--- src/rtl/fft_mem_pkg.sv ---
// Shared definitions for the FFT ping-pong input memory: sample formats,
// loader FSM encoding and default frame size.
package fft_mem_pkg;

    localparam logic FMT_FP4 = 1'b0;
    localparam logic FMT_FP8 = 1'b1;

    localparam int DEFAULT_N = 1024;

    typedef enum logic {
        ST_LOAD = 1'b0,
        ST_SWAP = 1'b1
    } state_t;

endpackage

--- src/rtl/fft_input_loader_if.sv ---
// Sample stream handshake into the FFT input loader.
interface fft_input_loader_if;

    logic        in_valid;
    logic        in_ready;
    logic [15:0] in_data;

    modport master (
        output in_valid,
        output in_data,
        input  in_ready
    );

    modport slave (
        input  in_valid,
        input  in_data,
        output in_ready
    );

endinterface

--- src/rtl/fft_input_loader_bit_reverse.sv ---
// Combinational bit reversal of a WIDTH-bit index.
module bit_reverse #(
    parameter int WIDTH = 4
) (
    input  logic [WIDTH-1:0] i_in,
    output logic [WIDTH-1:0] o_out
);

    for (genvar g = 0; g < WIDTH; g++) begin : g_rev
        assign o_out[g] = i_in[WIDTH-1-g];
    end

endmodule

--- src/rtl/fft_input_loader.sv ---
// Packs fp8/fp4 complex samples into the idle bank of a ping-pong FFT input
// memory. Define FFT_LOADER_BITREV_EN for bit-reversed write addresses.
module fft_input_loader
    import fft_mem_pkg::*;
#(
    parameter int N          = DEFAULT_N,
    parameter int ADDR_WIDTH = $clog2(N)
) (
    input  logic                  clk,
    input  logic                  rst,
    input  logic                  format_mode,
    fft_input_loader_if.slave     in_if,
    input  logic                  consumer_ready,
    output logic                  wr_en_1,
    output logic [ADDR_WIDTH-1:0] wr_addr_1,
    output logic [15:0]           wr_data_1,
    output logic                  wr_format,
    output logic                  bank_sel,
    output logic                  frame_done
);

    localparam logic [ADDR_WIDTH-1:0] LAST_FP8 = ADDR_WIDTH'(N - 1);
    localparam logic [ADDR_WIDTH-1:0] LAST_FP4 = ADDR_WIDTH'(N / 2 - 1);

    state_t                r_state;
    logic [ADDR_WIDTH-1:0] r_cnt;
    logic [7:0]            r_hold;
    logic                  r_pending;
    logic                  r_fmt;
    logic                  r_wr_en;
    logic [ADDR_WIDTH-1:0] r_wr_addr;
    logic [15:0]           r_wr_data;
    logic                  r_wr_format;
    logic                  r_bank_sel;
    logic                  r_frame_done;

    logic                  w_accept;
    logic                  w_frame_start;
    logic                  w_fmt;
    logic                  w_last;
    logic [ADDR_WIDTH-1:0] w_cnt_next;
    logic [ADDR_WIDTH-1:0] w_addr;

    assign in_if.in_ready = (r_state == ST_LOAD);
    assign w_accept       = in_if.in_valid && in_if.in_ready;

    // The frame format is only open to change before the first half-word lands.
    assign w_frame_start = (r_cnt == '0) && !r_pending;
    assign w_fmt         = w_frame_start ? format_mode : r_fmt;
    assign w_last        = (w_fmt == FMT_FP8) ? (r_cnt == LAST_FP8) : (r_cnt == LAST_FP4);
    assign w_cnt_next    = w_last ? '0 : r_cnt + 1'b1;

`ifdef FFT_LOADER_BITREV_EN
    logic [ADDR_WIDTH-1:0] w_rev_full;
    logic [ADDR_WIDTH-2:0] w_rev_half;

    bit_reverse #(.WIDTH(ADDR_WIDTH)) u_rev_full (
        .i_in  (r_cnt),
        .o_out (w_rev_full)
    );

    bit_reverse #(.WIDTH(ADDR_WIDTH-1)) u_rev_half (
        .i_in  (r_cnt[ADDR_WIDTH-2:0]),
        .o_out (w_rev_half)
    );

    // fp4 frames occupy only the lower half of the bank.
    assign w_addr = (w_fmt == FMT_FP8) ? w_rev_full : {1'b0, w_rev_half};
`else
    assign w_addr = r_cnt;
`endif

    always_ff @(posedge clk or negedge rst) begin
        if (!rst) begin
            r_state      <= ST_LOAD;
            r_cnt        <= '0;
            r_hold       <= '0;
            r_pending    <= 1'b0;
            r_fmt        <= FMT_FP4;
            r_wr_en      <= 1'b0;
            r_wr_addr    <= '0;
            r_wr_data    <= '0;
            r_wr_format  <= 1'b0;
            r_bank_sel   <= 1'b0;
            r_frame_done <= 1'b0;
        end else begin
            r_wr_en      <= 1'b0;
            r_frame_done <= 1'b0;
            case (r_state)
                ST_LOAD: begin
                    if (w_accept) begin
                        r_fmt <= w_fmt;
                        if ((w_fmt == FMT_FP4) && !r_pending) begin
                            r_hold    <= in_if.in_data[7:0];
                            r_pending <= 1'b1;
                        end else begin
                            r_wr_en     <= 1'b1;
                            r_wr_addr   <= w_addr;
                            r_wr_data   <= (w_fmt == FMT_FP8) ? in_if.in_data
                                                              : {r_hold, in_if.in_data[7:0]};
                            r_wr_format <= w_fmt;
                            r_pending   <= 1'b0;
                            r_cnt       <= w_cnt_next;
                            if (w_last) begin
                                r_state <= ST_SWAP;
                            end
                        end
                    end
                end
                // Swap one edge after the final write so it lands in the old fill bank.
                ST_SWAP: begin
                    if (consumer_ready) begin
                        r_bank_sel   <= ~r_bank_sel;
                        r_frame_done <= 1'b1;
                        r_cnt        <= '0;
                        r_state      <= ST_LOAD;
                    end
                end
                default: r_state <= ST_LOAD;
            endcase
        end
    end

    assign wr_en_1    = r_wr_en;
    assign wr_addr_1  = r_wr_addr;
    assign wr_data_1  = r_wr_data;
    assign wr_format  = r_wr_format;
    assign bank_sel   = r_bank_sel;
    assign frame_done = r_frame_done;

endmodule

--- src/flat_wrapper.sv ---
// flat-port wrapper written by rule: the top's interface ports become plain ports
module fft_input_loader_flat import fft_mem_pkg::*;
#(
    parameter int N          = DEFAULT_N,
    parameter int ADDR_WIDTH = $clog2(N)
)
  (clk, rst, format_mode, consumer_ready, wr_en_1, wr_addr_1, wr_data_1, wr_format, bank_sel, frame_done, in_if_in_valid, in_if_in_data, in_if_in_ready);
  fft_input_loader_if in_if_i ();
  input  logic clk;
  input  logic rst;
  input  logic format_mode;
  input  logic consumer_ready;
  output logic wr_en_1;
  output logic [ADDR_WIDTH-1:0] wr_addr_1;
  output logic [15:0] wr_data_1;
  output logic wr_format;
  output logic bank_sel;
  output logic frame_done;
  input wire logic [$bits(in_if_i.in_valid)-1:0] in_if_in_valid;
  input wire logic [$bits(in_if_i.in_data)-1:0] in_if_in_data;
  output wire logic [$bits(in_if_i.in_ready)-1:0] in_if_in_ready;
  assign in_if_i.in_valid = in_if_in_valid;
  assign in_if_i.in_data = in_if_in_data;
  assign in_if_in_ready = in_if_i.in_ready;
  fft_input_loader #(.N(N), .ADDR_WIDTH(ADDR_WIDTH)) u_core (.clk(clk), .rst(rst), .format_mode(format_mode), .in_if(in_if_i), .consumer_ready(consumer_ready), .wr_en_1(wr_en_1), .wr_addr_1(wr_addr_1), .wr_data_1(wr_data_1), .wr_format(wr_format), .bank_sel(bank_sel), .frame_done(frame_done));
endmodule
--- config.mk ---
export PLATFORM = ihp-sg13g2
export DESIGN_NAME = fft_input_loader_flat
export DESIGN_NICKNAME = d
export VERILOG_FILES = /design/src/rtl/fft_mem_pkg.sv /design/src/rtl/fft_input_loader_if.sv /design/src/rtl/fft_input_loader_bit_reverse.sv /design/src/rtl/fft_input_loader.sv /design/src/flat_wrapper.sv
export SDC_FILE = /design/constraint.sdc
export NUM_CORES = 1
export LEC_CHECK = 0
export BUFFER_PORTS_ARGS = -buffer_cell sg13g2_buf_2
export CAP_MARGIN = 20
export CORE_MARGIN = 25
export CORE_UTILIZATION = 39
export DETAILED_ROUTE_END_ITERATION = 8
export PLACE_DENSITY = 0.64
export RECOVER_POWER = 25
export SLEW_MARGIN = 20
export SYNTH_ARGS = -nofsm -noshare
export SYNTH_HDL_FRONTEND = slang
export SYNTH_SLANG_ARGS = --single-unit
--- constraint.sdc ---
create_clock -name clk -period 3.9 [get_ports clk]
set_clock_uncertainty 0.15 [all_clocks]
set_input_delay 1.17 -clock clk [delete_from_list [all_inputs] [get_ports clk]]
set_output_delay 1.17 -clock clk [all_outputs]
set_load 0.05 [all_outputs]
==> impl_summary.log, run 1 <==
[metrics] net count of the finished layout: between 200 and 300
[metrics] post-synthesis register bit count: a little over 50
[metrics] fraction of layout instances using a drive strength above 1: 23.6%
[metrics] number of inserted filler cells in the final layout: just over 600
[metrics] count of max-cap constraint violations: 0
[metrics] aggregate global routing overflow: 0
[metrics] worst IR drop on VDD: between 0.002 and 0.0025 V
[metrics] relative slew slack: a little under nine tenths
[metrics] first-pass iteration count of the detailed router: 4
[metrics] DRC violation total after the first TritonRoute iteration: 72
[metrics] clock tree from TritonCTS: done
[metrics] clock insertion delay at the later pin of the skew report: approximately 0.23 ns
[metrics] number of antenna violations at the first check in global routing: 0
[metrics] final-report hold violation count: 0
[metrics] most utilized layer in the global route result: Metal2
[metrics] first-pass GRT wire length: between 10,000 and 15,000 microns
[metrics] category of the worst setup path launch point: primary input
[metrics] H-tree Lvls: 3
[metrics] number of pins with negative max-slew slack in the final report: 0
[metrics] largest net degree at the start of global routing: 9
[metrics] cell area after synthesis: 4210 sq um
[metrics] Via-to-Cell Ratio: 6.07
[metrics] Yosys top cell area share: slightly below 60%
[metrics] post-DR wirelength/cell: a little under 30 microns
[metrics] Taps Inserted: 0
[metrics] final worst path period share: between 60 and 70%
[metrics] number of I/O pins: 52
[metrics] initial cell density of the core: about two fifths
[metrics] Synth Net Count: around 200
[metrics] final setup fails: 0
[metrics] combined buffer and inverter count along the critical path: 3
[metrics] DPL Wire Length: 6030 microns
[metrics] via count of the first global-routing pass: 1,694
[metrics] GR Metal3 Demand/Resource: under 10%
[metrics] number of placed cells counting well taps: approximately 240
[metrics] Sequential Area: about 2500 sq um
[metrics] sequence of cells on the critical path: buf_1 > nor2b_1 > nand4_1 > inv_4 > buf_1 > and3_1 > mux2_1
[metrics] post-route minimum period: about 2.5 ns
[metrics] Non-Filler Instances: ~260
[metrics] count of synthesis-stage warnings from yosys: 1
[metrics] clock share of power: between 10% and 20%
[metrics] register clock-pin slew on the reported worst setup and hold paths: ~0.050 ns
[metrics] Num CTS Buffers: 9
[metrics] Crit path largest cell delay: slightly below 0.4 ns
[metrics] switching power as a share of total power: between 20% and 30%
[metrics] Total Routed Length: around 7600 microns
[metrics] area occupied by multi-input gates: 1520 sq um
[metrics] CP delay by family, top: simple AND/OR/NAND/NOR gates
[metrics] Antenna Violating Nets Remaining: 0
[metrics] total power density per cell area: around 370 nW/um^2
[metrics] Leakage: 385 nW
[metrics] Vias: between 1,500 and 2,000
[metrics] die span in y: ~150 microns
[metrics] quantity of gates resized following cts: 0
[metrics] critical path class: primary input to register
[metrics] core area: between 10,000 and 15,000 sq um
[metrics] final cell utilization of the core: 45.7%
[metrics] Fmax: about 400 MHz
[metrics] clock tree root driver cell: buf_4
[metrics] overall routing resource usage: between 4 and 5%
[metrics] count of different cell masters after synthesis: 28
[metrics] cell at the slowest stage of the critical path: nand4_1
[metrics] die area: about 24,000 sq um
[metrics] setup bufs post-CTS: 0
[metrics] Critical Path AT: approximately 2.5 ns
[metrics] Cells after Synth: 185
[metrics] Row Count: 27
[metrics] switching power total: ~0.53 mW
[metrics] Crit path top cell by count: buf_1
[metrics] ranking of synthesized cells by area: dfrbpq_1 (59%), mux2_1 (18%), o21ai_1 (2.2%)
[metrics] number of clock sinks seen by CTS: between 50 and 60
[metrics] GRT Metal4 Usage: 0%
[metrics] leading area contributor after synthesis: dfrbpq_1
[metrics] die width: ~150 microns
[metrics] pins over their fanout limit: 0
[metrics] Final Wtd Congestion: between 0.4 and 0.5
[metrics] worst hold path type: register to register
[metrics] Crit path required time: 3.86 ns
[metrics] sequential share of power: 57.9%
[metrics] Mean Syn Cell Area: about 23 sq um
[metrics] type of element capturing the critical path: register
[metrics] global routing usage on Metal2: 11.5%
[metrics] unrepaired setup endpoints after global routing: false
[metrics] combinational cell fraction of total power: 30.9%
[metrics] hold-fix buffer count after cts: 0
[metrics] IO buf count: 51
[metrics] crit path max fanout: 8
[metrics] sum of negative setup slack: 0 ns
[metrics] area delta synth->final: 14.4%
[metrics] detailed-route DRC error count: 0
[metrics] Ant. Diodes: 0
[metrics] Cell Int Power: approximately 1.3 mW
[metrics] outcome: finished, final reports clean
[metrics] transition time at the pin with the least slew margin: approximately 0.37 ns
[metrics] sequential-to-total area share from yosys stat: 59.4%
[metrics] maximum clock path buffer count: 2
-- cells in the mapped netlist (all sizes together) --
cell type	instances
xnor2	2
nor2b	1
nand4	3
and4	3
a22oi	3
a21oi	8
and3	2
a21o	7
nor2	4
nand3b	1
mux2	42
nor4	2
dfrbpq	51
nand2b	3
a221oi	1
nand3	3
o21ai	10
nor3	5
or3	1
nand2	10
and2	2
buf	9
or2	3
inv	9
-- power by group through the flow --
| stage | Sequential (mW) | Clock (mW) | Combinational [mW] |
|---|---|---|---|
| 6_report | 1.04 | 0.200 | 0.556 |
| 5_1_grt | 1.06 | 0.225 | 0.598 |
| 4_1_cts | 1.05 | 0.206 | 0.570 |
| 3_5_place_dp | 1.05 | 0 | 0.570 |
| 3_3_place_gp | 1.05 | 0 | 0.562 |
| 2_1_floorplan | 1.25 | 0 | 0.210 |
-- cells by family after synthesis --
group	after synthesis	share of synthesized area [%]
DFF	51	59.4
muxes	42	18.1
xor gates and xnor gates	2	0.690
and+or+nand+nor	43	10.3
buffers and inverters	18	4.44
AOI/OAI and AO/OA	29	7.11
-- area by class of cell --
class	count	share of cell area, %
inverters	9	1.13
repair buffers	68	12.1
multi-input cells	116	31.7
flip-flops and latches	51	51.9
clock buffers	9	2.71
clock inverters	5	0.565
-- metal layers --
layer	vias up	routed length (microns)
Metal2	707	4240
Metal1	845	-
Metal5	-	0
Metal3	14	3260
Metal4	0	66
-- worst reg2reg max path: cells and delay by family, from the launching register on --
kind | cells | stage delay [ns]
simple gates | 3 | 0.73
mux | 1 | 0.09
buf+inv | 2 | 0.35
compound gates | 1 | 0.16
flops | 1 | 0.24
-- stage by stage --
step / cell area (sq um) / power [mW] / hold slack (ns) / setup slack, ns
floorplan: 4210 / 1.46 / 0.145 / 1.74
global placement: 4660 / 1.62 / 0.120 / 1.25
detailed placement: 4660 / 1.62 / 0.122 / 1.19
CTS: 4820 / 1.82 / 0.136 / 1.43
global route: 4820 / 1.88 / 0.146 / 1.31
finish: 4820 / 1.80 / 0.130 / 1.41
-- layout by cell type, fill, tap and decap left out, types with 7 or more instances in the layout --
cell	instances
buf_4	9
buf_1	20
o21ai_1	10
dfrbpq_1	51
a21oi_1	8
inv_1	13
buf_2	48
mux2_1	42
a21o_1	7
nand2_1	10
-- final timing paths --
check	slack, ns	depth (start not counted)	to	start
min reg2reg	0.13	1	u_core.bank_sel	u_core.bank_sel
min	0.13	1	u_core.bank_sel	u_core.bank_sel
min in group asynchronous	1.06	1	u_core.wr_data_1[13]	rst
max	1.41	7	u_core.r_cnt[2]	in_if_in_valid
max reg2reg	2.06	7	u_core.r_cnt[2]	u_core.r_cnt[2]
max in group asynchronous	1.84	4	u_core.wr_addr_1[5]	rst
-- registers in the layout (all words and copies together), names as in the netlist --
| signal | count |
|---|---|
| u_core.r_fmt | 1 |
| u_core.wr_en_1 | 1 |
| u_core.wr_addr_1 | 10 |
| u_core.bank_sel | 1 |
| u_core.r_state | 1 |
| u_core.wr_format | 1 |
| u_core.frame_done | 1 |
| u_core.wr_data_1 | 16 |
| u_core.r_pending | 1 |
| u_core.r_cnt | 10 |
| u_core.r_hold | 8 |
Note: power is estimated with default switching activity, not from simulation.
==> run 2, diff against run 1 <==
Settings changed: PLACE_DENSITY 0.64 to 0.66.
Clock period 3.9 ns to 2.2 ns, I/O delays scaled along.
==> impl_summary.log, run 2 (same netlist as run 1, synthesis figures left out) <==
[metrics] GR Metal3 Demand/Resource: 6.58% (-0.32 points)
[metrics] largest net degree at the start of global routing: 9 (unchanged)
[metrics] die span in y: 154 microns (unchanged)
[metrics] clock insertion delay at the later pin of the skew report: 0.24 ns (about the same)
[metrics] max FFs per register: 16 (unchanged)
[metrics] type of element capturing the critical path: register
[metrics] end point of the most critical hold path: u_core.bank_sel
[metrics] sequential share of power: 57.6% (-0.3 points)
[metrics] DPL Wire Length: 6070 microns (+0.73%)
[metrics] aggregate global routing overflow: 0 (unchanged)
[metrics] number of placed cells counting well taps: 248 (+1.6%)
[metrics] critical hold path startpoint: u_core.bank_sel
[metrics] Setup WS post-layout: 0.492 ns (-0.922 ns)
[metrics] Taps Inserted: 0 (unchanged)
[metrics] die area: 23,700 sq um (unchanged)
[metrics] Final Wtd Congestion: 0.480 (-1.3%)
[metrics] combined buffer and inverter count along the critical path: 3 (unchanged)
[metrics] detailed-route DRC error count: 0 (unchanged)
[metrics] cell at the slowest stage of the critical path: nand4_1
[metrics] crit path max fanout: 8 (unchanged)
[metrics] worst hold path type: register to register
[metrics] most common cell after layout, fill and taps aside: dfrbpq_1
[metrics] sum of negative setup slack: 0 ns (unchanged)
[metrics] Row Count: 27 (unchanged)
[metrics] outcome: finished, final reports clean
[metrics] Fin Hold WS: 0.132 ns (+0.00187 ns)
[metrics] Sequential Area: 2500 sq um (unchanged)
[metrics] GRT Metal4 Usage: 0% (unchanged)
[metrics] Crit path top cell by count: buf_2
[metrics] Crit path largest cell delay: 0.29 ns (-0.10 ns)
[metrics] most utilized layer in the global route result: Metal2
[metrics] H-tree Lvls: 3 (unchanged)
[metrics] setup slack of the worst register-to-register path: 0.50 ns (-1.56 ns)
[metrics] Crit path required time: 2.17 ns (-1.69 ns)
[metrics] number of antenna violations at the first check in global routing: 0 (unchanged)
[metrics] area occupied by multi-input gates: 1520 sq um (unchanged)
[metrics] IO buf count: 51 (unchanged)
[metrics] startpoint of the lowest-slack register-to-register path: u_core.r_cnt[2]
[metrics] Ant. Diodes: 0 (unchanged)
[metrics] combinational cell fraction of total power: 31.0% (about the same)
[metrics] final worst path period share: between 70% and 80%
[metrics] WHS Path Cells: 1 (unchanged)
[metrics] initial cell density of the core: 40.0% (unchanged)
[metrics] relative slew slack: 88.0% (+2.9 points)
[metrics] via count of the first global-routing pass: 1,675 (-1.1%)
[metrics] category of the worst setup path launch point: primary input
[metrics] quantity of gates resized following cts: 0 (unchanged)
[metrics] overall routing resource usage: 4.63% (+0.16 points)
[metrics] core area: 10,500 sq um (unchanged)
[metrics] clock share of power: 11.4% (+0.3 points)
[metrics] number of pins with negative max-slew slack in the final report: 0 (unchanged)
[metrics] clock tree root driver cell: buf_4
[metrics] final setup fails: 0 (unchanged)
[metrics] post-DR wirelength/cell: 29.6 microns (+0.97%)
[metrics] final-report hold violation count: 0 (unchanged)
[metrics] number of inserted filler cells in the final layout: 619 (+1.1%)
[metrics] area delta synth->final: 15.2%
[metrics] sequence of cells on the critical path: buf_2 > nor2b_1 > nand4_1 > buf_2 > buf_1 > or2_1 > a22oi_1
[metrics] r2r endpoint: u_core.r_cnt[6]
[metrics] hold-fix buffer count after cts: 0 (unchanged)
[metrics] Antenna Violating Nets Remaining: 0 (unchanged)
[metrics] switching power total: 0.949 mW (+79%)
[metrics] register clock-pin slew on the reported worst setup and hold paths: 0.05 ns (about the same)
[metrics] maximum clock path buffer count: 2 (unchanged)
[metrics] Cell Int Power: 2.25 mW (+78%)
[metrics] clock tree from TritonCTS: done
[metrics] most frequent cells in the layout: dfrbpq_1 (51), buf_2 (50), mux2_1 (42)
[metrics] total power density per cell area: 660 nW/um^2 (+77%)
[metrics] Non-Filler Instances: 262 (+1.6%)
[metrics] Fmax: roughly 600 MHz
[metrics] first-pass iteration count of the detailed router: 4 (unchanged)
[metrics] post-route minimum period: ~1.7 ns
[metrics] Num CTS Buffers: 9 (unchanged)
[metrics] fraction of layout instances using a drive strength above 1: 24.0% (+0.40 points)
[metrics] net count of the finished layout: 280 (+1.4%)
[metrics] Vias: 1,611 (+2.9%)
[metrics] transition time at the pin with the least slew margin: 0.300 ns (-0.0732 ns)
[metrics] setup bufs post-CTS: 0 (unchanged)
[metrics] switching power as a share of total power: 29.7% (+0.22 points)
[metrics] first-pass GRT wire length: 11,900 microns (+1.7%)
[metrics] die width: 154 microns (unchanged)
[metrics] depth of the most critical reg-to-reg path: 7 (unchanged)
[metrics] count of max-cap constraint violations: 0 (unchanged)
[metrics] critical path class: primary input to register
[metrics] global routing usage on Metal2: 12.6% (+1.2 points)
[metrics] Total Routed Length: 7760 microns (+2.5%)
[metrics] CP delay by family, top: simple AND/OR/NAND/NOR gates
[metrics] worst IR drop on VDD: 0.00269 V (+25%)
[metrics] number of clock sinks seen by CTS: 51 (unchanged)
[metrics] unrepaired setup endpoints after global routing: false
[metrics] DRC violation total after the first TritonRoute iteration: 94 (+31%)
[metrics] pins over their fanout limit: 0 (unchanged)
[metrics] final cell utilization of the core: 46.0% (+0.31 points)
[metrics] Critical Path AT: 1.67 ns (-0.78 ns)
[metrics] post-placement setup slack: 0.258 ns (-0.931 ns)
[metrics] Via-to-Cell Ratio: 6.15 (+1.3%)
[metrics] number of I/O pins: 52 (unchanged)
[metrics] Leakage: 380 nW (-1.4%)
-- run 2: cell types whose count changed in the layout (fill, tap and decap cells not counted), sizes merged --
cell	before	now
buf	77	81
-- run 2: power groups by stage --
stage,combinational (mW),sequential [mW],clock [mW]
6_report,0.992,1.84,0.365
5_1_grt,1.06,1.88,0.407
4_1_cts,1.01,1.85,0.370
3_5_place_dp,1.01,1.87,0
3_3_place_gp,1.00,1.86,0
2_1_floorplan,0.372,2.21,0
-- run 2: how the worst max path moves through the flow --
| stage | startpoint | end | slack (ns) | cells past startpoint |
|---|---|---|---|---|
| 6_report | in_if_in_valid | u_core.r_cnt[6] | 0.49 | 7 |
| 2_1_floorplan | in_if_in_valid | u_core.wr_data_1[1] | 0.55 | 6 |
| 3_5_place_dp | in_if_in_valid | u_core.r_cnt[6] | 0.26 | 7 |
| 4_1_cts | in_if_in_valid | u_core.r_cnt[6] | 0.51 | 7 |
| 5_1_grt | u_core.r_cnt[2] | u_core.r_cnt[6] | 0.39 | 7 |
| 3_3_place_gp | in_if_in_valid | u_core.r_cnt[6] | 0.31 | 7 |
-- run 2: routing by layer --
layer   part of all wire (%)  up-vias  routed length, microns
Metal1                     -      850                       -
Metal4                  0.94        0                      73
Metal5                     0        -                       0
Metal3                    41       16                    3210
Metal2                    58      745                    4480
-- run 2: area by class of cell --
class                           instances  share of cell area, %
Timing Repair Buffer                   72                   12.6
Inverter                                9                   1.12
Clock buffer                            9                   2.69
Multi-Input combinational cell        116                   31.4
Clock inverter                          5                  0.561
Sequential cell                        51                   51.5
-- run 2: metrics by stage --
step | total power [mW] | area, sq um
after floorplan | 2.58 | 4210
after global placement | 2.86 | 4700
after detailed placement | 2.87 | 4700
after CTS | 3.23 | 4850
after global routing | 3.35 | 4850
final | 3.20 | 4850
==> run 3, diff against run 2 <==
Settings changed: PLACE_DENSITY 0.66 to 0.64.
Clock period 2.2 ns to 1.7 ns, I/O delays scaled along.
==> impl_summary.log, run 3 (same netlist as run 1, synthesis figures left out) <==
[metrics] number of I/O pins: 52 (unchanged)
[metrics] number of pins with negative max-slew slack in the final report: 0 (unchanged)
[metrics] Final Total Pwr: 4.17 mW (+30%)
[metrics] hold-fix buffer count after cts: 0 (unchanged)
[metrics] core area: 10,500 sq um (unchanged)
[metrics] die width: 154 microns (unchanged)
[metrics] Critical Path AT: 1.54 ns (-0.13 ns)
[metrics] Total Routed Length: 7820 microns (+0.68%)
[metrics] sum of negative setup slack: 0 ns (unchanged)
[metrics] aggregate global routing overflow: 0 (unchanged)
[metrics] worst hold path type: register to register
[metrics] Taps Inserted: 0 (unchanged)
[metrics] overall routing resource usage: 4.56% (-0.063 points)
[metrics] Non-Filler Instances: 274 (+4.6%)
[metrics] Row Count: 27 (unchanged)
[metrics] quantity of gates resized following cts: 0 (unchanged)
[metrics] first-pass iteration count of the detailed router: 4 (unchanged)
[metrics] post-placement setup slack: 0.0772 ns (-0.180 ns)
[metrics] WHS Path Cells: 1 (unchanged)
[metrics] Routed Metal4 length: 76 microns (+4.1%)
[metrics] critical path class: register to register
[metrics] crit path max fanout: 6 (-2)
[metrics] worst IR drop on VDD: 0.00498 V (+85%)
[metrics] DRC violation total after the first TritonRoute iteration: 64 (-32%)
[metrics] depth of the most critical reg-to-reg path: 6 (-1)
[metrics] Num CTS Buffers: 9 (unchanged)
[metrics] max FFs per register: 16 (unchanged)
[metrics] H-tree Lvls: 3 (unchanged)
[metrics] die area: 23,700 sq um (unchanged)
[metrics] Via-to-Cell Ratio: 5.90 (-4.0%)
[metrics] Final Wtd Congestion: 0.485 (+1.2%)
[metrics] length of routed Metal3 wiring: 3370 microns (+5.0%)
[metrics] category of the worst setup path launch point: register
[metrics] post-route minimum period: ~1.6 ns
[metrics] unrepaired setup endpoints after global routing: false
[metrics] r2r endpoint: u_core.r_hold[4]
[metrics] number of antenna violations at the first check in global routing: 0 (unchanged)
[metrics] initial cell density of the core: 40.0% (unchanged)
[metrics] most frequent cells in the layout: buf_2 (51), dfrbpq_1 (51), mux2_1 (42)
[metrics] count of max-cap constraint violations: 0 (unchanged)
[metrics] final-report hold violation count: 0 (unchanged)
[metrics] final worst path period share: 92.5%
[metrics] relative slew slack: 91.5% (+3.4 points)
[metrics] clock tree root driver cell: buf_4
[metrics] die span in y: 154 microns (unchanged)
[metrics] largest net degree at the start of global routing: 9 (unchanged)
[metrics] Fmax: between 600 and 700 MHz
[metrics] wire length on Metal2: 4370 microns (-2.5%)
[metrics] type of element capturing the critical path: register
[metrics] detailed-route DRC error count: 0 (unchanged)
[metrics] Leakage: 376 nW (-1.1%)
[metrics] via count of the first global-routing pass: 1,751 (+4.5%)
[metrics] Vias: 1,617 (+0.37%)
[metrics] Antenna Violating Nets Remaining: 0 (unchanged)
[metrics] fraction of layout instances using a drive strength above 1: 24.1% (+0.042 points)
[metrics] number of clock sinks seen by CTS: 51 (unchanged)
[metrics] critical hold path startpoint: u_core.bank_sel
[metrics] startpoint of the lowest-slack register-to-register path: u_core.r_cnt[5]
[metrics] DPL Wire Length: 6120 microns (+0.75%)
[metrics] register clock-pin slew on the reported worst setup and hold paths: 0.05 ns (about the same)
[metrics] area delta synth->final: 17.8%
[metrics] transition time at the pin with the least slew margin: 0.214 ns (-0.0856 ns)
[metrics] end point of the most critical hold path: u_core.bank_sel
[metrics] first-pass GRT wire length: 11,900 microns (about the same)
[metrics] total power density per cell area: 840 nW/um^2 (+27%)
[metrics] clock tree from TritonCTS: done
[metrics] number of placed cells counting well taps: 260 (+4.8%)
[metrics] IO buf count: 51 (unchanged)
[metrics] outcome: finished, final reports clean
[metrics] maximum clock path buffer count: 2 (unchanged)
[metrics] setup bufs post-CTS: 0 (unchanged)
[metrics] pins over their fanout limit: 0 (unchanged)
[metrics] clock insertion delay at the later pin of the skew report: 0.23 ns (about the same)
[metrics] Setup WS post-layout: 0.127 ns (-0.365 ns)
[metrics] Ant. Diodes: 0 (unchanged)
[metrics] setup slack of the worst register-to-register path: 0.13 ns (-0.37 ns)
[metrics] Crit path required time: 1.67 ns (-0.50 ns)
[metrics] final setup fails: 0 (unchanged)
[metrics] uppermost signal routing layer after detailed routing: Metal4
[metrics] net count of the finished layout: 292 (+4.3%)
[metrics] post-DR wirelength/cell: 28.5 microns (-3.7%)
## run 3: where the power goes
part	internal [mW]	switching [mW]	total, mW
Clock	0.204	0.264	0.469
Sequential	2.21	0.159	2.37
Combinational	0.520	0.810	1.33
## run 3: metal layers
layer / track usage, % / vias up
Metal1: - / 876
Metal2: 12.0 / 728
Metal3: 6.86 / 13
Metal4: 0 / 0
Metal5: 0 / -
## run 3: worst max-delay path, stage by stage, from the launching register on
cell and delay, ns:
dfrbpq_1 0.23, nor4_2 0.22, nand3_1 0.13, mux2_1 0.22, nand3b_1 0.11, buf_1 0.19
mux2_1 0.20
## run 3: worst max-delay path by stage
stage | to | slack (ns) | from
2_1_floorplan | u_core.wr_data_1[1] | 0.20 | in_if_in_valid
3_3_place_gp | u_core.wr_data_1[5] | 0.08 | in_if_in_valid
3_5_place_dp | u_core.r_cnt[2] | 0.08 | in_if_in_valid
4_1_cts | u_core.r_hold[3] | 0.13 | u_core.r_cnt[5]
5_1_grt | u_core.r_hold[3] | 0.02 | u_core.r_cnt[5]
6_report | u_core.r_hold[4] | 0.13 | u_core.r_cnt[5]
## run 3: layout make-up
type,count,area (sq um)
clock buffer,9,131
clock inverter,5,27.2
fill,617,5570
inverter,9,54.4
multi-input combinational,116,1520
sequential,51,2500
timing repair buffer,84,726
## run 3: per-stage QoR
step	area (sq um)	utilization, %	hold slack (ns)
floorplan	4210	-	0.145
global placement	4810	45.7	0.121
detailed placement	4810	45.7	0.124
CTS	4970	47.2	0.138
global route	4960	47.1	0.154
finish	4960	47.1	0.131
